This run uses the ASAP7 PDK with modified .lib files. The gates' delay, capacitance and power values were changed, so the results differ from those of the original ASAP7. The other PDK files (.lef, .gds, wire RC) are unchanged.

===== src/rtl/frame_buf_pkg.sv =====
// frame_buf_pkg: frame size, address/pixel widths and per-buffer state type
package frame_buf_pkg;
    localparam int FRAME_PIXELS = 10000;
    localparam int ADDR_W = 20;
    localparam int PIX_W = 24;
    localparam logic [ADDR_W-1:0] LAST_ADDR = ADDR_W'(FRAME_PIXELS - 1);
    typedef enum logic [1:0] {EMPTY, FILLING, FULL, DRAINING} buf_state_e;
endpackage


===== src/rtl/frame_buf_ctrl_slot_state.sv =====
// fb_slot_state: EMPTY/FILLING/FULL/DRAINING tracker for one frame buffer
module fb_slot_state
    import frame_buf_pkg::*;
(
    input  logic       clk,
    input  logic       reset,
    input  logic       wr_fire_i,
    input  logic       wr_last_i,
    input  logic       rd_fire_i,
    input  logic       rd_last_i,
    output buf_state_e state_o
);
    buf_state_e state_q, state_d;
    // a slot is never written and read in the same cycle, so the two updates never collide
    always_comb begin
        state_d = wr_fire_i ? (wr_last_i ? FULL : FILLING) :
                  rd_fire_i ? (rd_last_i ? EMPTY : DRAINING) : state_q;
    end
    // state register
    always_ff @(posedge clk or negedge reset) begin
        if (!reset) state_q <= EMPTY;
        else        state_q <= state_d;
    end
    assign state_o = state_q;
endmodule


===== src/rtl/frame_buf_ctrl.sv =====
// frame_buf_ctrl: ping-pong frame buffer controller; define FRAME_REPEAT_EN to replay the current frame on underrun
module frame_buf_ctrl
    import frame_buf_pkg::*;
(
    input  logic              clk,
    input  logic              reset,
    input  logic              wr_valid,
    input  logic [31:0]       wr_data,
    output logic              wr_ready,
    input  logic              rd_req,
    output logic              rd_ready,
    input  logic [PIX_W-1:0]  rd_data1,
    input  logic [PIX_W-1:0]  rd_data2,
    output logic [PIX_W-1:0]  pix_out,
    output logic              pix_valid,
    output logic              WE1,
    output logic              RE1,
    output logic              Buf1Empty,
    output logic [ADDR_W-1:0] Addr1,
    output logic              WE2,
    output logic              RE2,
    output logic              Buf2Empty,
    output logic [ADDR_W-1:0] Addr2,
    output logic [31:0]       WData
);
    logic                   run_q, wsel_q, wsel_d, rsel_q, rsel_d, pv_q, psel_q;
    logic [ADDR_W-1:0]      wcnt_q, wcnt_d, rcnt_q, rcnt_d;
    logic [1:0][ADDR_W-1:0] addr_q, addr_d;
    logic [1:0]             we_q, we_d, re_q, re_d, writable;
    logic [31:0]            wdata_q, wdata_d;
    logic                   wr_acc, rd_acc, wr_last, rd_last, rd_swap;
    buf_state_e             st [2];

    for (genvar i = 0; i < 2; i++) begin : g_slot
        fb_slot_state u_slot (
            .clk       (clk),
            .reset     (reset),
            .wr_fire_i (we_d[i]),
            .wr_last_i (wr_last),
            .rd_fire_i (re_d[i]),
            .rd_last_i (rd_swap),
            .state_o   (st[i])
        );
        assign writable[i] = (st[i] == EMPTY) || (st[i] == FILLING);
    end

    // run_q holds the ready outputs low until the first edge after reset release
    assign wr_ready = run_q & writable[wsel_q];
    assign rd_ready = run_q & ~writable[rsel_q];
    assign wr_acc   = wr_valid & wr_ready;
    assign rd_acc   = rd_req & rd_ready;
    assign wr_last  = wcnt_q == LAST_ADDR;
    assign rd_last  = rcnt_q == LAST_ADDR;
    assign we_d     = wr_acc ? (wsel_q ? 2'b10 : 2'b01) : 2'b00;
    assign re_d     = rd_acc ? (rsel_q ? 2'b10 : 2'b01) : 2'b00;
`ifdef FRAME_REPEAT_EN
    // replay this buffer at frame end unless the other one is full or completing its last write now
    assign rd_swap  = rd_last & ((st[~rsel_q] == FULL) | (we_d[~rsel_q] & wr_last));
`else
    assign rd_swap  = rd_last;
`endif

    // next-state for counters, buffer selects and the buffer-side command registers
    always_comb begin
        wcnt_d  = wr_acc ? (wr_last ? '0 : wcnt_q + 1'b1) : wcnt_q;
        rcnt_d  = rd_acc ? (rd_last ? '0 : rcnt_q + 1'b1) : rcnt_q;
        wsel_d  = wsel_q ^ (wr_acc & wr_last);
        rsel_d  = rsel_q ^ (rd_acc & rd_swap);
        wdata_d = wr_acc ? wr_data : wdata_q;
        for (int b = 0; b < 2; b++)
            addr_d[b] = we_d[b] ? wcnt_q : re_d[b] ? rcnt_q : addr_q[b];
    end

    // registers; the pv/psel stage covers the buffer's one-cycle registered read
    always_ff @(posedge clk or negedge reset) begin
        if (!reset) begin
            run_q   <= 1'b0;
            wsel_q  <= 1'b0;
            rsel_q  <= 1'b0;
            wcnt_q  <= '0;
            rcnt_q  <= '0;
            we_q    <= '0;
            re_q    <= '0;
            addr_q  <= '0;
            wdata_q <= '0;
            pv_q    <= 1'b0;
            psel_q  <= 1'b0;
        end else begin
            run_q   <= 1'b1;
            wsel_q  <= wsel_d;
            rsel_q  <= rsel_d;
            wcnt_q  <= wcnt_d;
            rcnt_q  <= rcnt_d;
            we_q    <= we_d;
            re_q    <= re_d;
            addr_q  <= addr_d;
            wdata_q <= wdata_d;
            pv_q    <= |re_q;
            psel_q  <= re_q[1];
        end
    end

    assign WE1       = we_q[0];
    assign WE2       = we_q[1];
    assign RE1       = re_q[0];
    assign RE2       = re_q[1];
    assign Addr1     = addr_q[0];
    assign Addr2     = addr_q[1];
    assign WData     = wdata_q;
    assign Buf1Empty = writable[0];
    assign Buf2Empty = writable[1];
    assign pix_valid = pv_q;
    assign pix_out   = pv_q ? (psel_q ? rd_data2 : rd_data1) : '0;
endmodule


===== config.mk =====
export PLATFORM = asap7
export DESIGN_NAME = frame_buf_ctrl
export DESIGN_NICKNAME = d
export VERILOG_FILES = /design/src/rtl/frame_buf_pkg.sv /design/src/rtl/frame_buf_ctrl_slot_state.sv /design/src/rtl/frame_buf_ctrl.sv
export SDC_FILE = /design/constraint.sdc
export NUM_CORES = 1
export LEC_CHECK = 0
export ABC_AREA = 1
export BC_NLDM_LIB_FILES = /design/modified/asap7sc7p5t_AO_RVT_FF_nldm_211120.lib /design/modified/asap7sc7p5t_INVBUF_RVT_FF_nldm_220122.lib /design/modified/asap7sc7p5t_OA_RVT_FF_nldm_211120.lib /design/modified/asap7sc7p5t_SIMPLE_RVT_FF_nldm_211120.lib /design/modified/asap7sc7p5t_SEQ_RVT_FF_nldm_220123.lib
export BUFFER_PORTS_ARGS = -buffer_cell BUFx4_ASAP7_75t_R
export CORE_UTILIZATION = 50
export CORNER = BC
export DETAILED_ROUTE_END_ITERATION = 10
export PLACE_DENSITY = 0.76
export RECOVER_POWER = 50
export SYNTH_ARGS = -nofsm -noshare
export SYNTH_HDL_FRONTEND = slang
export SYNTH_HIERARCHICAL = 1
export SYNTH_MINIMUM_KEEP_SIZE = 0
export SYNTH_SLANG_ARGS = --single-unit

===== constraint.sdc =====
# times in ps, capacitances in fF
create_clock -name clk -period 365 [get_ports clk]
set_clock_uncertainty 5 [all_clocks]
set_input_delay 109.5 -clock clk [delete_from_list [all_inputs] [get_ports clk]]
set_output_delay 109.5 -clock clk [all_outputs]
set_load 0.5 [all_outputs]

===== asap7_excerpts/config.mk =====
# Some lines of asap7/config.mk
# The design's config.mk overrides what is set with ?=.
export DONT_USE_CELLS          = *x1p*_ASAP7* *xp*_ASAP7*
export DONT_USE_CELLS          += SDF* ICG*
export MIN_ROUTING_LAYER       ?= M2
export MIN_CLK_ROUTING_LAYER   ?= M4
export MAX_ROUTING_LAYER       ?= M7

===== asap7_excerpts/tech.lef =====
# Some lines of asap7/lef/asap7_tech_1x_201209.lef
LAYER M2
  TYPE ROUTING ;
  DIRECTION HORIZONTAL ;
  WIDTH 0.018 ;
  PITCH 0.045 0.036 ;
END M2
LAYER M3
  TYPE ROUTING ;
  DIRECTION VERTICAL ;
  PITCH 0.036 ;
  WIDTH 0.018 ;
END M3
LAYER M4
  TYPE ROUTING ;
  DIRECTION HORIZONTAL ;
  PITCH 0.048 ;
  WIDTH 0.024 ;
END M4
LAYER M5
  TYPE ROUTING ;
  DIRECTION VERTICAL ;
  PITCH 0.048 ;
  WIDTH 0.024 ;
END M5
LAYER M6
  TYPE ROUTING ;
  DIRECTION HORIZONTAL ;
  PITCH 0.064 ;
  WIDTH 0.032 ;
END M6
LAYER M7
  TYPE ROUTING ;
  DIRECTION VERTICAL ;
  PITCH 0.064 ;
  WIDTH 0.032 ;
  TYPE ROUTING ;
  DIRECTION VERTICAL ;
END M7
# Some lines of asap7/lef/asap7sc7p5t_28_R_1x_220121a.lef
SITE asap7sc7p5t
  CLASS CORE ;
  SIZE 0.054 BY 0.270 ;
END asap7sc7p5t

===== asap7_excerpts/setRC.tcl =====
# Some lines of asap7/setRC.tcl
# Resistance in kohm and capacitance in fF, per um of wire. Final timing uses extracted values instead.
set_layer_rc -layer M2 -resistance 4.62311E-02 -capacitance 1.84542E-01
set_layer_rc -layer M3 -resistance 3.63251E-02 -capacitance 1.53955E-01
set_layer_rc -layer M4 -resistance 2.03083E-02 -capacitance 1.89434E-01
set_layer_rc -layer M5 -resistance 1.93005E-02 -capacitance 1.71593E-01
set_layer_rc -layer M6 -resistance 1.18619E-02 -capacitance 1.76146E-01
set_layer_rc -layer M7 -resistance 1.25311E-02 -capacitance 1.47030E-01
set_wire_rc -signal -resistance 3.23151E-02 -capacitance 1.73323E-01
set_wire_rc -clock -resistance 5.13971E-02 -capacitance 1.44549E-01

===== asap7_excerpts/modified/cells.lib =====
/* modified .lib (not the original values) */
/* An excerpt, not the whole library; the values are the modified ones that the flow read. Cells:
   for some kinds of gate, the type with the most instances after synthesis (run 1). It also covers
   part of the worst setup path after layout (run 1). Some of that path's arcs have their delay
   table, with only the index points near the path's slews and loads. Of an arc's conditions, only
   those that set its delay on the path are kept. The other tables are samples, cut to their first
   index points. Units and nominal conditions, the same in each file, are given once. Everything
   else is left out. */
/* /design/modified/asap7sc7p5t_AO_RVT_FF_nldm_211120.lib (modified) */
library (asap7sc7p5t_AO_RVT_FF_nldm_211120) {
  delay_model : table_lookup;
  capacitive_load_unit (1,ff);
  leakage_power_unit : "1pW";
  time_unit : "1ps";
  voltage_unit : "1V";
  input_threshold_pct_fall : 50;
  input_threshold_pct_rise : 50;
  nom_voltage : 0.77;
  output_threshold_pct_fall : 50;
  output_threshold_pct_rise : 50;
  slew_lower_threshold_pct_fall : 10;
  slew_lower_threshold_pct_rise : 10;
  slew_upper_threshold_pct_fall : 90;
  slew_upper_threshold_pct_rise : 90;
  lu_table_template (delay_template_7x7_x1) {
    variable_1 : input_net_transition;
    variable_2 : total_output_net_capacitance;
  }
  cell (AO21x1_ASAP7_75t_R) {
    area : 0.08748;
    leakage_power () {
      value : 58.2307;
    }
    pin (Y) {
      direction : output;
      function : "(A1 * A2) + (B)";
      max_capacitance : 46.08;
      timing () {
        related_pin : "A1";
        timing_sense : positive_unate;
        timing_type : combinational;
        cell_rise (delay_template_7x7_x1) {
          index_1 ("5, 10, 20");
          index_2 ("0.72, 1.44");
          values ( \
            "13.9052, 16.4704", \
            "14.8953, 17.4647", \
            "16.5346, 19.151" \
          );
        }
      }
    }
    pin (A1) {
      direction : input;
      capacitance : 0.539407;
      rise_capacitance : 0.539407;
      fall_capacitance : 0.532089;
    }
    pin (A2) {
      direction : input;
      capacitance : 0.551731;
      rise_capacitance : 0.551731;
      fall_capacitance : 0.551581;
    }
    pin (B) {
      direction : input;
      capacitance : 0.551983;
      rise_capacitance : 0.545332;
      fall_capacitance : 0.551983;
    }
  }
}
/* /design/modified/asap7sc7p5t_INVBUF_RVT_FF_nldm_220122.lib (modified) */
library (asap7sc7p5t_INVBUF_RVT_FF_nldm_211120) {
  lu_table_template (delay_template_7x7_x1) {
    variable_1 : input_net_transition;
    variable_2 : total_output_net_capacitance;
  }
  cell (BUFx2_ASAP7_75t_R) {
    area : 0.0729;
    leakage_power () {
      value : 73.9318;
    }
    pin (Y) {
      direction : output;
      function : "A";
      max_capacitance : 92.16;
    }
    pin (A) {
      direction : input;
      capacitance : 0.455863;
      rise_capacitance : 0.455863;
      fall_capacitance : 0.455598;
    }
  }
  cell (BUFx3_ASAP7_75t_R) {
    area : 0.08748;
    pin (Y) {
      direction : output;
      function : "A";
      max_capacitance : 92.16;
      timing () {
        related_pin : "A";
        timing_sense : positive_unate;
        timing_type : combinational;
        cell_fall (delay_template_7x7_x1) {
          index_1 ("20, 40");
          index_2 ("1.44, 2.88");
          values ( \
            "21.5981, 23.6561", \
            "27.4648, 29.6877" \
          );
        }
      }
    }
    pin (A) {
      direction : input;
      capacitance : 0.547875;
      rise_capacitance : 0.547759;
      fall_capacitance : 0.547875;
    }
  }
  cell (BUFx4f_ASAP7_75t_R) {
    area : 0.11664;
    pin (Y) {
      direction : output;
      function : "A";
      max_capacitance : 184.32;
      timing () {
        related_pin : "A";
        timing_sense : positive_unate;
        timing_type : combinational;
        cell_fall (delay_template_7x7_x1) {
          index_1 ("10, 20, 40");
          index_2 ("2.88, 5.76, 11.52");
          values ( \
            "18.5668, 21.3732, 26.1957", \
            "22.4842, 25.2344, 30.0762", \
            "28.3158, 31.2632, 36.2497" \
          );
        }
      }
    }
    pin (A) {
      direction : input;
      capacitance : 0.861061;
      rise_capacitance : 0.861061;
      fall_capacitance : 0.860618;
    }
  }
  cell (BUFx6f_ASAP7_75t_R) {
    area : 0.1458;
    pin (Y) {
      direction : output;
      function : "A";
      max_capacitance : 184.32;
      timing () {
        related_pin : "A";
        timing_sense : positive_unate;
        timing_type : combinational;
        cell_fall (delay_template_7x7_x1) {
          index_1 ("10, 20, 40");
          index_2 ("2.88, 5.76");
          values ( \
            "17.1073, 19.1796", \
            "21.044, 23.1484", \
            "26.694, 28.9152" \
          );
        }
      }
    }
    pin (A) {
      direction : input;
      capacitance : 1.0532;
      rise_capacitance : 1.0532;
      fall_capacitance : 1.0504;
    }
  }
  cell (INVx1_ASAP7_75t_R) {
    area : 0.04374;
    leakage_power () {
      value : 33.2685;
    }
    pin (Y) {
      direction : output;
      function : "!A";
      max_capacitance : 46.08;
      timing () {
        related_pin : "A";
        timing_sense : negative_unate;
        timing_type : combinational;
        cell_rise (delay_template_7x7_x1) {
          index_1 ("5, 10");
          index_2 ("0.72, 1.44");
          values ( \
            "7.97949, 11.0136", \
            "10.2503, 13.5972" \
          );
        }
      }
    }
    pin (A) {
      direction : input;
      capacitance : 0.50595;
      rise_capacitance : 0.505922;
      fall_capacitance : 0.50595;
    }
  }
}
/* /design/modified/asap7sc7p5t_OA_RVT_FF_nldm_211120.lib (modified) */
library (asap7sc7p5t_OA_RVT_FF_nldm_211120) {
  lu_table_template (delay_template_7x7_x1) {
    variable_1 : input_net_transition;
    variable_2 : total_output_net_capacitance;
  }
  cell (OA21x2_ASAP7_75t_R) {
    area : 0.10206;
    leakage_power () {
      value : 126.681;
    }
    pin (Y) {
      direction : output;
      function : "(A1 * B) + (A2 * B)";
      max_capacitance : 92.16;
      timing () {
        related_pin : "A1";
        timing_sense : positive_unate;
        timing_type : combinational;
        cell_fall (delay_template_7x7_x1) {
          index_1 ("5, 10");
          index_2 ("1.44, 2.88");
          values ( \
            "33.4679, 38.3646", \
            "35.5695, 40.4561" \
          );
        }
      }
      timing () {
        related_pin : "B";
        timing_sense : positive_unate;
        timing_type : combinational;
        when : "(A1 * A2)";
        cell_fall (delay_template_7x7_x1) {
          index_1 ("10, 20, 40");
          index_2 ("1.44, 2.88");
          values ( \
            "27.8463, 31.9008", \
            "33.8696, 37.9976", \
            "42.8572, 47.1646" \
          );
        }
      }
    }
    pin (A1) {
      direction : input;
      capacitance : 0.451401;
      rise_capacitance : 0.445388;
      fall_capacitance : 0.451401;
    }
    pin (A2) {
      direction : input;
      capacitance : 0.473398;
      rise_capacitance : 0.473398;
      fall_capacitance : 0.473347;
    }
    pin (B) {
      direction : input;
      capacitance : 0.464514;
      rise_capacitance : 0.464514;
      fall_capacitance : 0.459354;
    }
  }
}
/* /design/modified/asap7sc7p5t_SIMPLE_RVT_FF_nldm_211120.lib (modified) */
library (asap7sc7p5t_SIMPLE_RVT_FF_nldm_250407) {
  lu_table_template (delay_template_7x7) {
    variable_1 : input_net_transition;
    variable_2 : total_output_net_capacitance;
  }
  power_lut_template (power_template_7x7) {
    variable_1 : input_transition_time;
    variable_2 : total_output_net_capacitance;
  }
  cell (AND3x1_ASAP7_75t_R) {
    area : 0.08748;
    cell_leakage_power : 65.1271;
    leakage_power () {
      value : 65.1271;
    }
    pin (Y) {
      direction : output;
      function : "(A * B * C)";
      max_capacitance : 46.08;
      timing () {
        related_pin : "A";
        timing_sense : positive_unate;
        timing_type : combinational;
        cell_rise (delay_template_7x7) {
          index_1 ("5, 10, 20");
          index_2 ("0.72, 1.44, 2.88");
          values ( \
            "22.4482, 26.0966, 32.3264", \
            "24.2378, 27.8659, 34.0861", \
            "27.7852, 31.4324, 37.6722" \
          );
        }
      }
    }
    pin (A) {
      direction : input;
      capacitance : 0.627189;
      rise_capacitance : 0.626325;
      fall_capacitance : 0.627189;
    }
    pin (B) {
      direction : input;
      capacitance : 0.587949;
      rise_capacitance : 0.587949;
      fall_capacitance : 0.577225;
    }
    pin (C) {
      direction : input;
      capacitance : 0.6196;
      rise_capacitance : 0.6196;
      fall_capacitance : 0.608139;
    }
  }
  cell (NAND2x1_ASAP7_75t_R) {
    area : 0.08748;
    cell_leakage_power : 73.0228;
    leakage_power () {
      value : 73.0228;
    }
    pin (Y) {
      direction : output;
      function : "(!A) + (!B)";
      max_capacitance : 46.08;
      timing () {
        related_pin : "A";
        timing_sense : negative_unate;
        timing_type : combinational;
        cell_rise (delay_template_7x7) {
          index_1 ("5, 10");
          index_2 ("0.72, 1.44");
          values ( \
            "11.1671, 14.0504", \
            "13.5273, 16.4278" \
          );
        }
      }
      internal_power () {
        related_pin : "B";
        rise_power (power_template_7x7) {
          index_1 ("5, 10, 20");
          index_2 ("0.72, 1.44");
          values ( \
            "0.165755, 0.181224", \
            "0.151178, 0.164599", \
            "0.146025, 0.154054" \
          );
        }
      }
    }
    pin (A) {
      direction : input;
      capacitance : 0.755286;
      rise_capacitance : 0.755286;
      fall_capacitance : 0.731717;
    }
    pin (B) {
      direction : input;
      capacitance : 0.756385;
      rise_capacitance : 0.755258;
      fall_capacitance : 0.756385;
    }
  }
  cell (NOR2x1_ASAP7_75t_R) {
    area : 0.08748;
    cell_leakage_power : 42.6618;
    leakage_power () {
      value : 42.6618;
    }
    pin (Y) {
      direction : output;
      function : "(!A * !B)";
      max_capacitance : 46.08;
      timing () {
        related_pin : "A";
        timing_sense : negative_unate;
        timing_type : combinational;
        cell_rise (delay_template_7x7) {
          index_1 ("5, 10");
          index_2 ("0.72, 1.44, 2.88");
          values ( \
            "9.26698, 11.8471, 16.8934", \
            "10.9315, 13.594, 18.6655" \
          );
        }
      }
      internal_power () {
        related_pin : "B";
        rise_power (power_template_7x7) {
          index_1 ("5, 10");
          index_2 ("0.72, 1.44");
          values ( \
            "0.559466, 0.572395", \
            "0.545091, 0.555813" \
          );
        }
      }
    }
    pin (A) {
      direction : input;
      capacitance : 0.980496;
      rise_capacitance : 0.947475;
      fall_capacitance : 0.980496;
    }
    pin (B) {
      direction : input;
      capacitance : 0.993771;
      rise_capacitance : 0.993771;
      fall_capacitance : 0.992007;
    }
  }
  cell (OR4x1_ASAP7_75t_R) {
    area : 0.10206;
    cell_leakage_power : 53.2663;
    leakage_power () {
      value : 53.2663;
    }
    pin (Y) {
      direction : output;
      function : "(A) + (B) + (C) + (D)";
      max_capacitance : 46.08;
      timing () {
        related_pin : "A";
        timing_sense : positive_unate;
        timing_type : combinational;
        cell_rise (delay_template_7x7) {
          index_1 ("5, 10, 20");
          index_2 ("0.72, 1.44");
          values ( \
            "13.8954, 16.7644", \
            "15.8808, 18.7532", \
            "18.6176, 21.5473" \
          );
        }
      }
    }
    pin (A) {
      direction : input;
      capacitance : 0.532113;
      rise_capacitance : 0.532113;
      fall_capacitance : 0.530858;
    }
    pin (B) {
      direction : input;
      capacitance : 0.497052;
      rise_capacitance : 0.487737;
      fall_capacitance : 0.497052;
    }
    pin (C) {
      direction : input;
      capacitance : 0.495991;
      rise_capacitance : 0.485729;
      fall_capacitance : 0.495991;
    }
    pin (D) {
      direction : input;
      capacitance : 0.510659;
      rise_capacitance : 0.499503;
      fall_capacitance : 0.510659;
    }
  }
  cell (TIEHIx1_ASAP7_75t_R) {
    area : 0.04374;
    cell_leakage_power : 1.26268;
    leakage_power () {
      value : 1.26268;
    }
    pin (H) {
      direction : output;
      function : "1";
    }
  }
  cell (XOR2x2_ASAP7_75t_R) {
    area : 0.16038;
    cell_leakage_power : 206.613;
    leakage_power () {
      value : 206.613;
    }
    pin (Y) {
      direction : output;
      function : "(A * !B) + (!A * B)";
      max_capacitance : 92.16;
      timing () {
        related_pin : "A";
        timing_sense : non_unate;
        timing_type : combinational;
        cell_rise (delay_template_7x7) {
          index_1 ("5, 10, 20");
          index_2 ("1.44, 2.88");
          values ( \
            "26.7568, 29.7514", \
            "28.4565, 31.4558", \
            "31.4124, 34.4142" \
          );
        }
      }
    }
    pin (A) {
      direction : input;
      capacitance : 0.896243;
      rise_capacitance : 0.826847;
      fall_capacitance : 0.896243;
    }
    pin (B) {
      direction : input;
      capacitance : 0.973566;
      rise_capacitance : 0.973566;
      fall_capacitance : 0.96768;
    }
  }
}
/* /design/modified/asap7sc7p5t_SEQ_RVT_FF_nldm_220123.lib (modified) */
library (asap7sc7p5t_SEQ_RVT_FF_nldm_220123) {
  lu_table_template (delay_template_7x7) {
    variable_1 : input_net_transition;
    variable_2 : total_output_net_capacitance;
  }
  power_lut_template (passive_power_template_7x1) {
    variable_1 : input_transition_time;
  }
  cell (DFFASRHQNx1_ASAP7_75t_R) {
    area : 0.37908;
    leakage_power () {
      value : 137.283;
    }
    pin (QN) {
      direction : output;
      function : "IQN";
      max_capacitance : 46.08;
      timing () {
        related_pin : "CLK";
        timing_sense : non_unate;
        timing_type : rising_edge;
        cell_fall (delay_template_7x7) {
          index_1 ("10, 20");
          index_2 ("1.44, 2.88");
          values ( \
            "75.98, 87.413", \
            "81.0408, 92.4894" \
          );
        }
      }
    }
    pin (CLK) {
      direction : input;
      capacitance : 0.457868;
      rise_capacitance : 0.457868;
      fall_capacitance : 0.457692;
      internal_power () {
        when : "(!D * !RESETN * !SETN * !QN)";
        rise_power (passive_power_template_7x1) {
          index_1 ("5, 10");
          values ( \
            "0.210735, 0.207686" \
          );
        }
      }
    }
    pin (D) {
      direction : input;
      capacitance : 0.56732;
      rise_capacitance : 0.56732;
      fall_capacitance : 0.564665;
    }
    pin (RESETN) {
      direction : input;
      capacitance : 0.730647;
      rise_capacitance : 0.730647;
      fall_capacitance : 0.728276;
    }
    pin (SETN) {
      direction : input;
      capacitance : 1.05966;
      rise_capacitance : 1.05752;
      fall_capacitance : 1.05966;
    }
    ff (IQN,IQNN) {
      clear : "!SETN";
      clocked_on : "CLK";
      next_state : "!D";
      preset : "!RESETN";
    }
  }
}

Results with the modified .lib:
Yosys cells after proc, flatten, opt, wreduce, memory -nomap -nowiden

Index checks and enable logic that the tools add are counted.

Add/sub/neg operators: 2
Order comparisons: 2
Equal/unequal tests: 4
Muxes and demuxes: 22
Bitwise operators: 9
Reduce and logical (&&, ||, !) cells: 7

Operator list:

| cell                  | number |
|---|---|
| $mux 20               | 6 |
| $mux 24               | 2 |
| $add 20x1->20 const B | 2 |
| $eq 20x14->1 const B  | 2 |
| $mux 2                | 10 |
| $and 1x1->1           | 6 |
| $eq 2x1->1 const B    | 2 |
| $logic_not 2->1       | 2 |
| $lt 1x2->1 const B    | 2 |
| $mux 1                | 4 |
| $reduce_bool 2->1     | 2 |
| $logic_or 1x1->1      | 2 |
| $reduce_or 2->1       | 1 |
| $xor 1x1->1           | 2 |
| $not 1->1             | 1 |

Bits in registers: 125
Input port bits: 84
Word-level logic and storage cells: 60

Longest topological paths before layout

Gate-level depths: netlist (run 1).

Depth in word-level cells: 10
Gate-level depth with buffers: 11

Modules after synthesis

The synthesis (run 1) kept the hierarchy.

Modules (own cells, without submodules):

| module         | instances | cells each | area an instance (sq um) | sequential area each (sq um) |
|---|---|---|---|---|
| frame_buf_ctrl | 1         | 738        | 103.212                  | 45.869 |
| fb_slot_state  | 2         | 17         | 2.100                    | 0.758 |

Worst setup path after synthesis (run 1)

OpenSTA, ideal clock, no wires.

Path type: flip-flop to flip-flop
From: reg rsel_q
To: reg g_slot[1].u_slot.state_q[0]
Arrival: 301.0 ps
Data required time: 332.2 ps
Path slack: 31.2 ps
Cell stages (with the launch flop): 9
Path buffers: 1
Period minus slack after synthesis: 333.8 ps
Path through: DFFASRHQNx1 -> INVx2 -> NAND2x2 -> NAND3x2 -> NOR2x2 -> BUFx4f -> NOR2x1 -> NAND2x1 -> NAND2x2

Cells in the longest elaborated chain, start to end: 7
Elaborated cells between the ends (all ways): 8
Classes of those cells: mux (4); bitwise (3); reduce/logical (1)

RTL lines:

| what                                       | line                            | source |
|---|---|---|
| from (decl)                                | frame_buf_ctrl.sv:26            | `logic run_q, wsel_q, wsel_d, rsel_q, rsel_d, pv_q, psel_q;` |
| from (signal assigned)                     | frame_buf_ctrl.sv:91            | `rsel_q <= rsel_d;` |
| $mux 1 (not written as such) (2 in series) | frame_buf_ctrl.sv:49            | `assign rd_ready = run_q & ~writable[rsel_q];` |
| $not 1->1                                  | frame_buf_ctrl.sv:49            |  |
| $and 1x1->1                                | frame_buf_ctrl.sv:49            |  |
| $and 1x1->1                                | frame_buf_ctrl.sv:51            | `assign rd_acc = rd_req & rd_ready;` |
| $mux 2 *                                   | frame_buf_ctrl.sv:55            | `assign re_d = rd_acc ? (rsel_q ? 2'b10 : 2'b01) : 2'b00;` |
| named net re_d[1]                          | frame_buf_ctrl.sv:29            | `logic [1:0] we_q, we_d, re_q, re_d, writable;` |
| $reduce_bool 2->1 (no source line) *       | -                               |  |
| to (signal assigned)                       | frame_buf_ctrl_slot_state.sv:22 | `else state_q <= state_d;` |
| to (decl)                                  | frame_buf_ctrl_slot_state.sv:13 | `buf_state_e state_q, state_d;` |

The timed path passes the listed nets; every way through them passes the cells marked *. The select of a mux whose other input is x is not followed.
A chain may end at the register's enable or synchronous reset.

Final worst setup path (run 1)

From: reg psel_q
To: out pix_out[4]

Cells in the longest elaborated chain, start to end: 2

RTL lines:

| what                   | line                  | source |
|---|---|---|
| from (decl)            | frame_buf_ctrl.sv:26  |  |
| from (signal assigned) | frame_buf_ctrl.sv:99  | `psel_q <= re_q[1];` |
| $mux 24 (2 in series)  | frame_buf_ctrl.sv:113 | `assign pix_out = pv_q ? (psel_q ? rd_data2 : rd_data1) : '0;` |
| to (decl)              | frame_buf_ctrl.sv:14  | `output logic [PIX_W-1:0] pix_out,` |

No other way between the ends.

The excerpt's cells in the synthesized netlist (run 1)

Cells by type:

| library cell     | number | area (sq um) |
|---|---|---|
| INVx1            | 137    | 5.992 |
| DFFASRHQNx1      | 125    | 47.385 |
| NOR2x1           | 112    | 9.798 |
| NAND2x1          | 75     | 6.561 |
| OA21x2           | 49     | 5.001 |
| AO21x1           | 37     | 3.237 |
| XOR2x2           | 29     | 4.651 |
| BUFx2            | 27     | 1.968 |
| AND3x1           | 7      | 0.612 |
| OR4x1            | 6      | 0.612 |
| BUFx4f           | 3      | 0.350 |
| BUFx3            | 3      | 0.262 |
| TIEHIx1          | 3      | 0.131 |
| BUFx6f           | 2      | 0.292 |
| other types (21) | 157    | 20.558 |
| all cells        | 772    | 107.411 |

Slew, load and delay along the final worst setup path (run 1)

With extracted wires. A load is pins plus wire; the timer also models wire resistance, so a delay can differ from the table's value at that load.

Path type: flip-flop to output port
Launch clock arrival: 74.6 ps

Arc by arc:

| library cell | timing arc | edge in and out | wire delay to the input (ps) | input transition (ps) | fanout | load capacitance (fF) | arc delay (ps) |
|---|---|---|---|---|---|---|---|
| DFFASRHQNx1  | CLK -> QN  | rise -> fall    | 0.0                          | 14.7                  | 2      | 1.81                  | 81.2 |
| BUFx3        | A -> Y     | fall -> fall    | 0.1                          | 38.7                  | 2      | 2.55                  | 28.7 |
| BUFx6f       | A -> Y     | fall -> fall    | 0.3                          | 11.4                  | 6      | 3.74                  | 18.1 |
| OA21x2       | A1 -> Y    | fall -> fall    | 0.5                          | 8.8                   | 1      | 0.76                  | 32.7 |
| OA21x2       | B -> Y     | fall -> fall    | 0.1                          | 12.4                  | 1      | 0.92                  | 27.8 |
| BUFx4f       | A -> Y     | fall -> fall    | 0.1                          | 13.2                  | 1      | 0.68                  | 17.7 |

Arrival: 282.0 ps
Data required time: 250.5 ps
Path slack: -31.5 ps

Results with the modified .lib:
==> results by group, run 1 <==
Drt
  • Vias per std cell: approximately 6.3
  • Drt pass-1 iters: 4
  • DR iter-0 viols: 140
  • DRC Markers: 0
  • Detail Route Antenna Nets: 0
  • Wirelength per Cell: about 2 um
  • Final wirelength: roughly 2500 um
  • Vias: slightly below 8000

Clock tree
  • CTS sink cnt: about 120
  • H-tree depth: 4
  • CTS root buffer: BUFx4
  • Worst skew pair latency: around 75 ps
  • Max Root-Sink Buffers: 2
  • Hold bufs inserted after CTS: 0
  • CTS tree: built
  • Worst-path clk slew: ~15 ps
  • TritonCTS Buffers: 17

Logic synthesis
  • Mapped Cells: around 760
  • Post-Syn Area: ~110 um^2
  • YS warnings: 34
  • Syn_area_per_cell: roughly 0.14 um^2

Power and ir drop
  • PwrDens: ~8000 mW/mm^2
  • Sequential Power Share: 29.7%
  • Psw: between 0.0003 and 0.0004 W
  • Switching share of power: 34.6%
  • Internal: around 0.00073 W
  • P_leak: ~77 nW
  • Clk network pwr share: approximately 45%
  • Max IR drop VDD: 3.18 mV
  • Comb power frac: about a quarter

Floorplan
  • Die area: between 200 and 300 um^2
  • Chip width: around 17 um
  • Io pins: 189
  • Initial core utilization: ~51%
  • Row count: 53
  • Die height: around 17 um
  • Core area: just over 200 um^2

Worst setup path
  • Crit Path Class: reg -> out
  • Critical path launch point type: register
  • Crit end category: primary output
  • Max Fanout on Critical Path: 6
  • R2R setup slack: -21 ps
  • Critical R2R Launch: g_slot[0].u_slot/state_o[1]
  • Critical Path RT: between 200 and 300 ps
  • Critical path arrival: between 200 and 300 ps
  • Crit path from: psel_q

Timing
  • Maximum clock rate: around 2.5 GHz
  • Final Slew Violations: 0
  • Setup violators final: 78
  • Relative slew slack: roughly a tenth
  • Final Critical Period: 396 ps
  • Unrepaired setup endpoints after global routing: yes
  • TNS Setup: -1180 ps
  • Post-route clock period utilization: 109%
  • Worst setup margin: -31.5 ps
  • Actual slew at the worst max-slew pin: around 290 ps
  • Hold Vio Cnt, Final: 0

Place
  • Port Buffers: 188
  • Placed cell count: 1176
  • DP Wirelength: approximately 1900 um
  • Post-DP Area: 134 um^2
  • Worst slack at placement: between 7 and 8 ps
  • Gpl congestion: 0.565

Global route
  • Remaining Overflow, GRT: 0
  • Gr busiest metal: M2
  • Number of global-route vias before repair: 7376
  • First-pass GRT wire length: approximately 3800 um
  • GR Layer Usage M2: 25.8%
  • Largest net degree at the start of global routing: 67
  • M3 Usage GRT: between 20 and 25%
  • M4 GRT Util: around 3.6%
  • Total track usage: roughly 11%

Final layout
  • Final core utilization: about two thirds
  • Post-Layout Cell Count: between 1000 and 1500
  • Area growth from synthesis to layout: 34.1%
  • Fraction of layout cells with a size suffix above 1: between 30% and 40%
  • Diode count: 0
  • Post-route design area: between 100 and 150 um^2
  • Nets: around 1200

Outcome
  • Status: finished, violations left
  • Failing checks: negative setup slack

Job
  • Max Cap Viol: 0

Worst hold path
  • Worst Hold Class: in -> async
stage by stage:
stage                     hold slack (ps)  power, W
after floorplan                      54.1  0.000486
after detailed placement             56.8  0.000617
final                                39.1   0.00112
after global routing                 37.5   0.00116
after CTS                            33.0   0.00112
after global placement               55.2  0.000615
power by group through the flow:
stage,sequential (W),clock [W],combinational [W]
floorplan,0.000334,0,0.000152
finish,0.000331,0.000503,0.000282
global placement,0.000336,0,0.000279
global route,0.000334,0.000526,0.000297
detailed placement,0.000336,0,0.000281
CTS,0.000331,0.000507,0.000282
worst paths after layout:
path                                          endpoint  cells past startpoint
max reg2reg                g_slot[1].u_slot/state_o[1]                     10
min in group clk                             WData[27]                      2
min reg2reg                                  pix_valid                      1
max in group asynchronous                    WData[15]                      2
max                                         pix_out[4]                      5
min                                          rcnt_q[2]                      1
critical path, stage by stage (launching register included):
cell	delay [ps]
DFFASRHQNx1	81
BUFx3	29
BUFx6f	18
OA21x2	33
OA21x2	28
BUFx4f	18
routing by layer:
layer  share of wire (%)  wire length [um]
M2                    35               872
M3                    47              1170
M4                    13               315
M5                   4.2               103
M6                     0                 0
M7                     0                 0
sequential cells by signal, summed over array words and instances (netlist names), 2 cells and up:
register	count
Addr1	20
Addr2	20
WData	32
g_slot.u_slot/state_o	2
rcnt_q	20
re_q	2
wcnt_q	20
we_q	2
cell usage in the layout (no fill, tap or decap), types with 10 or more instances in the layout:
master,instances
BUFx6f,12
BUFx4,165
AO22x1,14
AOI21x1,34
BUFx10,16
TIEHIx1,124
XOR2x2,29
NOR2x1,110
DFFASRHQNx1,123
NOR3x1,10
OAI21x1,15
NAND2x1,72
OA21x2,49
BUFx4f,26
AO21x1,37
AOI22x1,21
INVx1,135
BUFx3,38
NAND3x1,13
BUFx2,13
area by class of cell:
type	instances	area [um^2]
clock buffers	19	3.59
clock inverters	13	1.72
fillers	1106	65.6
inverters	146	6.62
multi-input cells	450	48.8
flip-flops and latches	123	46.6
well taps	106	3.09
tie cells	124	5.42
repair buffers	251	25.6
what timing repair did:
action / 4_1_cts / 5_1_grt
gates resized for setup: 46 / 5
hold endpoints to repair: 0 / 0
setup endpoints to repair: 26 / 26
setup buffers: 13 / 7
pin swaps: 27 / 17
cloned: 4 / 0
No activity file was read; power rests on OpenSTA's default activity.
==> run 2, diff against run 1 <==
CELL_PAD_IN_SITES_DETAIL_PLACEMENT = 1   (was unset)
CELL_PAD_IN_SITES_GLOBAL_PLACEMENT = 2   (was unset)
CORE_UTILIZATION = 36   (was 50)
PLACE_DENSITY = unset   (was 0.76)
PLACE_DENSITY_LB_ADDON = 0.1   (was unset)
Results with the modified .lib:
==> run 2 against run 1 <==
Worst setup slack better by 3.3 ps. Sequential share of layout area is 0.075 points lower. Register-to-register slack better by 6 ps. Die area is 34% higher. Sequential power hardly changed. The run still ends with negative setup slack unresolved. Total power is 0.95% higher.
==> results by group, run 2 (synthesis gave the netlist of run 1 again) <==
Outcome
  • Status: finished, violations left (unchanged)
  • Failing checks: negative setup slack (unchanged)

Timing
  • Hold slack final: 21.9 ps (was 39.1 ps)
  • TNS Setup: -716 ps (was -1180 ps)
  • Actual slew at the worst max-slew pin: 228 ps (was 287 ps)
  • Worst setup margin: -28.1 ps (was -31.5 ps)
  • Setup violators final: 54 (was 78)
  • Post-route clock period utilization: 108% (was 109%)
  • Hold Vio Cnt, Final: 0 (unchanged)
  • Unrepaired setup endpoints after global routing: yes (unchanged)
  • Relative slew slack: 28.7% (was 10.4%)
  • Final Critical Period: 393 ps (was 396 ps)
  • Final Slew Violations: 0 (unchanged)
  • Maximum clock rate: 2.54 GHz (was 2.52 GHz)

Final layout
  • Nets: 1195 (was 1197)
  • Most common cell after layout, fill and taps aside: BUFx4 (unchanged)
  • Fraction of layout cells with a size suffix above 1: 34.4% (was 34.9%)
  • Filler cells: 2010 (was 1106)
  • Post-Layout Cell Count: 1250 (was 1232)
  • Max reg flops: 32 (unchanged)
  • Diode count: 0 (unchanged)
  • Commonest cells after routing, fill and taps aside: 163 x BUFx4, 136 x INVx1, 124 x TIEHIx1 (was 165 x BUFx4, 135 x INVx1, 124 x TIEHIx1)
  • Area growth from synthesis to layout: 34.4% (was 34.1%)

Floorplan
  • Io pins: 189 (unchanged)
  • Die area: 366 um^2 (was 273 um^2)
  • Row count: 63 (was 53)
  • Initial core utilization: 36.4% (was 51.0%)
  • Core area: 290 um^2 (was 207 um^2)
  • Chip width: 19.1 um (was 16.5 um)
  • Die height: 19.1 um (was 16.5 um)

Power and ir drop
  • Clk network pwr share: 45.0% (was 45.1%)
  • Final Power: 0.00113 W (was 0.00112 W)
  • Psw: 0.000394 W (was 0.000386 W)
  • Internal: 0.000732 W (was 0.000730 W)
  • Max IR drop VDD: 3.18 mV (about the same)
  • Sequential Power Share: 29.6% (was 29.7%)
  • P_leak: 76.2 nW (was 77.1 nW)
  • Comb power frac: 25.4% (was 25.3%)
  • PwrDens: 7940 mW/mm^2 (was 7890 mW/mm^2)
  • Switching share of power: 35.0% (was 34.6%)

Global route
  • Total track usage: 9.18% (was 11.1%)
  • Number of global-route vias before repair: 7317 (was 7376)
  • Remaining Overflow, GRT: 0 (unchanged)
  • Largest net degree at the start of global routing: 67 (unchanged)
  • First-pass GRT wire length: 4150 um (was 3810 um)

Drt
  • DRT M2 WL: 1200 um (was 872 um)
  • M4 WL: 208 um (was 315 um)
  • Vias: 7787 (was 7792)
  • Wirelength per Cell: 2.19 um (was 1.99 um)
  • DR iter-0 viols: 165 (was 140)
  • Vias per std cell: 6.23 (was 6.32)
  • Drt pass-1 iters: 4 (unchanged)
  • Final wirelength: 2740 um (was 2460 um)
  • M3 WL: 1230 um (was 1170 um)
  • Detail Route Antenna Nets: 0 (unchanged)
  • DRC Markers: 0 (unchanged)

Worst setup path
  • Slowest stage delay, CP: 76 ps (was 81 ps)
  • Crit path from: psel_q (unchanged)
  • Crit-path leading delay family: flip-flops (unchanged)
  • Critical Path RT: 251 ps (about the same)
  • Critical path arrival: 279 ps (was 282 ps)
  • Buf+Inv Stages, Crit Path: 3 (unchanged)
  • Max Fanout on Critical Path: 7 (was 6)
  • Slowest CP cell: DFFASRHQNx1 (unchanged)
  • CP dominant cell by count: OA21x2 (unchanged)
  • Crit path cell chain: BUFx3 > BUFx6f > OA21x2 > OA21x2 > BUFx4f (unchanged)
  • Critical path launch point type: register (unchanged)
  • R2R setup slack: -14 ps (was -21 ps)
  • Worst r2r dst: g_slot[0].u_slot/state_o[1] (was g_slot[1].u_slot/state_o[1])
  • Levels on crit path: 5 (unchanged)
  • Crit Path Class: reg -> out (unchanged)
  • Cell depth of the worst flop-to-flop path: 10 (unchanged)
  • Crit end category: primary output (unchanged)
  • Critical R2R Launch: g_slot[1].u_slot/state_o[1] (was g_slot[0].u_slot/state_o[1])

Place
  • DP Wirelength: 2100 um (was 1860 um)
  • Gpl congestion: 0.551 (was 0.565)
  • Port Buffers: 188 (unchanged)
  • Placed cell count: 1198 (was 1176)

Clock tree
  • Max Root-Sink Buffers: 2 (unchanged)
  • H-tree depth: 4 (unchanged)
  • CTS tree: built (unchanged)
  • Worst-path clk slew: 14 ps (was 15 ps)
  • TritonCTS Buffers: 17 (unchanged)
  • Worst skew pair latency: 77 ps (was 75 ps)
  • CTS root buffer: BUFx4 (unchanged)
  • CTS sink cnt: 123 (unchanged)

Job
  • Max Cap Viol: 0 (unchanged)

Worst hold path
  • Worst Hold Class: in -> async (unchanged)
-- run 2: cell types whose count changed in the layout (fill, tap and decap cells not counted), moves of 2 or more --
cell | before | now
BUFx4 | 165 | 163
INVx5 | 4 | 1
BUFx3 | 38 | 36
NAND2x2 | 7 | 5
INVx3 | 1 | 3
BUFx2 | 13 | 15
NAND2x1 | 72 | 74
-- run 2: metrics by stage --
| stage | setup slack (ps) | util, % | area (um^2) |
|---|---|---|---|
| 2_1_floorplan | 34.2 | - | 111 |
| 3_3_place_gp | 23.0 | 46.3 | 134 |
| 3_5_place_dp | 18.0 | 46.3 | 134 |
| 4_1_cts | -31.4 | 49.0 | 142 |
| 5_1_grt | -40.0 | 48.9 | 142 |
| 6_report | -28.1 | 48.9 | 142 |
-- run 2: timing repair --
item	4_1_cts	5_1_grt
gates resized for setup	36	6
endpoints found under the setup margin	26	26
pin swaps	13	8
setup buffers	17	1
cloned	1	1
hold buffers	0	0
-- run 2: per-layer routing --
metal	track usage [%]	vias up
M1	-	2960
M2	22.4	4358
M3	17.1	372
M4	3.28	95
M5	2.38	2
M6	0	0
M7	0	-
-- run 2: power groups by stage --
stage               logic (W)  registers (W)  clock network (W)
floorplan            0.000152       0.000334                  0
finish               0.000286       0.000333           0.000507
detailed placement   0.000287       0.000339                  0
global placement     0.000287       0.000339                  0
CTS                  0.000289       0.000333           0.000514
global route         0.000304       0.000336           0.000532
-- run 2: cell type report --
class                      count  area, um^2  area share [%]
clock buffer                  19        3.59            2.53
clock inverter                13        1.91            1.35
inverter                     146        6.60            4.66
multi-input combinational    450        48.7            34.3
sequential                   123        46.6            32.9
tap                          126        3.67            2.59
tie                          124        5.42            3.82
timing repair buffer         249        25.3            17.8
-- run 2: worst max path at each step --
stage | to | slack [ps]
finish | pix_out[16] | -28
global placement | g_slot[0].u_slot/state_o[1] | 23
global route | pix_out[21] | -40
detailed placement | Addr2[13] | 18
CTS | pix_out[16] | -31
floorplan | Addr1[0] | 34
-- run 2: worst reg2reg max path: cells and delay by family (launching register included) --
kind	cells	stage delay, ps
buffers and inverters	4	123
and+or+nand+nor	6	159
DFF	1	69
==> run 3, diff against run 2 <==
BUFFER_PORTS_ARGS = unset   (was -buffer_cell BUFx4_ASAP7_75t_R)
CORE_UTILIZATION = 42   (was 36)
CTS_BUF_LIST = BUFx4_ASAP7_75t_R BUFx8_ASAP7_75t_R   (was unset)
DONT_BUFFER_PORTS = 1   (was unset)
Results with the modified .lib:
==> run 3 against run 2 <==
Global-route usage grew 0.19 points. Fmax rose by 4.2%. Via count down 8.6%. The flow still finishes with violations (negative setup slack). Non-clock buffer count shrank 194. Final area shrank 15%. Core utilization shrank 0.19 points. Worst setup slack better by 16 ps. Hold slack worse by 17 ps. Wire length down 8.1%. Flip-flop and latch count unchanged. Largest cell class unchanged. Sequential share of layout area increased by 5.8 points.
==> results by group, run 3 (synthesis gave the netlist of run 1 again) <==
Drt
  • Vias: 7116 (was 7787)
  • Wirelength per Cell: 2.41 um (was 2.19 um)
  • Detail Route Antenna Nets: 0 (unchanged)
  • Drt pass-1 iters: 4 (unchanged)
  • Final wirelength: 2520 um (was 2740 um)
  • Vias per std cell: 6.81 (was 6.23)
  • DRC Markers: 0 (unchanged)
  • DR iter-0 viols: 120 (was 165)

Final layout
  • Fraction of layout cells with a size suffix above 1: 21.0% (was 34.4%)
  • Commonest cells after routing, fill and taps aside: 137 x INVx1, 124 x TIEHIx1, 123 x DFFASRHQNx1 (was 163 x BUFx4, 136 x INVx1, 124 x TIEHIx1)
  • Post-Layout Cell Count: 1045 (was 1250)
  • Most common cell after layout, fill and taps aside: INVx1 (was BUFx4)
  • Diode count: 0 (unchanged)
  • Final core utilization: 48.7% (was 48.9%)
  • Filler cells: 1643 (was 2010)
  • Reg area: 46.6 um^2 (unchanged)
  • Area growth from synthesis to layout: 14.3% (was 34.4%)
  • Nets: 1001 (was 1195)
  • Multi-input gate area: 49.0 um^2 (was 48.7 um^2)
  • Max reg flops: 32 (unchanged)

Worst setup path
  • Crit Path Class: reg -> out (unchanged)
  • Max Fanout on Critical Path: 17 (was 7)
  • Crit path from: psel_q (unchanged)
  • Critical Path RT: 251 ps (about the same)
  • Critical path arrival: 263 ps (was 279 ps)
  • Critical path launch point type: register (unchanged)
  • CP dominant cell by count: OA21x2 (unchanged)
  • Critical R2R Launch: g_slot[0].u_slot/state_o[1] (was g_slot[1].u_slot/state_o[1])
  • Crit path cell chain: BUFx3 > BUFx6f > OA21x2 > OA21x2 (was BUFx3 > BUFx6f > OA21x2 > OA21x2 > BUFx4f)
  • Crit end category: primary output (unchanged)
  • Slowest stage delay, CP: 76 ps (about the same)
  • Slowest CP cell: DFFASRHQNx1 (unchanged)

Global route
  • Number of global-route vias before repair: 6689 (was 7317)
  • First-pass GRT wire length: 3750 um (was 4150 um)
  • Largest net degree at the start of global routing: 124 (was 67)
  • Total track usage: 9.38% (was 9.18%)
  • Remaining Overflow, GRT: 0 (unchanged)

Power and ir drop
  • PwrDens: 7940 mW/mm^2 (about the same)
  • P_leak: 59.0 nW (was 76.2 nW)
  • Max IR drop VDD: 2.78 mV (was 3.18 mV)
  • Final Power: 0.000958 W (was 0.00113 W)

Floorplan
  • Die area: 319 um^2 (was 366 um^2)
  • Row count: 58 (was 63)
  • Die height: 17.9 um (was 19.1 um)
  • Chip width: 17.9 um (was 19.1 um)
  • Io pins: 189 (unchanged)
  • Core area: 248 um^2 (was 290 um^2)
  • Initial core utilization: 42.6% (was 36.4%)

Place
  • Worst slack at placement: 5.18 ps (was 18.0 ps)
  • DP Wirelength: 1900 um (was 2100 um)
  • Port Buffers: 0 (was 188)
  • Gpl congestion: 0.559 (was 0.551)
  • Placed cell count: 995 (was 1198)

Timing
  • Maximum clock rate: 2.65 GHz (was 2.54 GHz)
  • Final Critical Period: 377 ps (was 393 ps)
  • Unrepaired setup endpoints after global routing: yes (unchanged)
  • TNS Setup: -223 ps (was -716 ps)
  • Actual slew at the worst max-slew pin: 237 ps (was 228 ps)
  • Final Slew Violations: 0 (unchanged)
  • Worst setup margin: -12.3 ps (was -28.1 ps)
  • Relative slew slack: 26.1% (was 28.7%)
  • Hold Vio Cnt, Final: 0 (unchanged)
  • Setup violators final: 24 (was 54)
  • Post-route clock period utilization: 103% (was 108%)

Clock tree
  • Max Root-Sink Buffers: 2 (unchanged)
  • Worst skew pair latency: 73 ps (was 77 ps)
  • CTS root buffer: BUFx4 (unchanged)
  • TritonCTS Buffers: 17 (unchanged)
  • H-tree depth: 4 (unchanged)
  • CTS sink cnt: 123 (unchanged)
  • Worst-path clk slew: 15 ps (was 14 ps)
  • CTS tree: built (unchanged)

Job
  • Max Cap Viol: 0 (unchanged)

Outcome
  • Failing checks: negative setup slack (unchanged)
  • Status: finished, violations left (unchanged)

Worst hold path
  • Worst Hold Class: in -> async (unchanged)
run 3: final timing paths:
kind                       slack [ps]  depth (start not counted)    endpoint
max                               -12                          4  pix_out[5]
min                                 5                          0   rcnt_q[2]
max reg2reg                         2                          7  wcnt_q[17]
min reg2reg                        56                          1   pix_valid
max in group asynchronous         287                          0  wcnt_q[15]
min in group clk                   21                          1    WData[8]
run 3: critical path, delay by kind of cell (launching register included):
family | cells | cell delay (ps)
buffers and inverters | 2 | 44
flip-flops | 1 | 76
AO/OA/AOI/OAI | 2 | 68
run 3: cell type report:
type | count | share of cell area [%]
Clock buffer | 17 | 2.41
Clock inverter | 14 | 1.34
Inverter | 146 | 5.45
Multi-Input combinational cell | 450 | 40.6
Sequential cell | 123 | 38.7
Tap cell | 116 | 2.81
Tie cell | 124 | 4.50
Timing Repair Buffer | 55 | 4.21
run 3: repair_timing:
action                                  CTS  global route
hold endpoints to repair                  0            18
resized for setup                        10             2
setup buffers                             7             8
endpoints found under the setup margin   26            26
pin swaps                                 0             2
hold buffers                              0             1
gates cloned                              2             1
run 3: power breakdown:
group / internal, W / leakage (nW) / switching (W) / total [W]
logic: 0.0000743 / 45.2 / 0.000113 / 0.000188
registers: 0.000294 / 10.4 / 0.0000405 / 0.000335
clock network: 0.000225 / 3.27 / 0.000210 / 0.000435
total: 0.000593 / 59.0 / 0.000364 / 0.000958
run 3: per-stage QoR:
stage / hold slack (ps) / instance area [um^2]
2_1_floorplan: 54.1 / 111
3_3_place_gp: 55.0 / 114
3_5_place_dp: 55.9 / 114
4_1_cts: 0.607 / 120
5_1_grt: 0.390 / 121
6_report: 5.01 / 121
run 3: per-layer routing:
metal / GRT usage (%) / vias up / wire length [um]
M7: 0 / - / 0
M6: 0 / 0 / 0
M5: 3.35 / 0 / 107
M4: 3.31 / 105 / 230
M3: 18.3 / 378 / 1190
M2: 21.3 / 4063 / 984
M1: - / 2570 / -
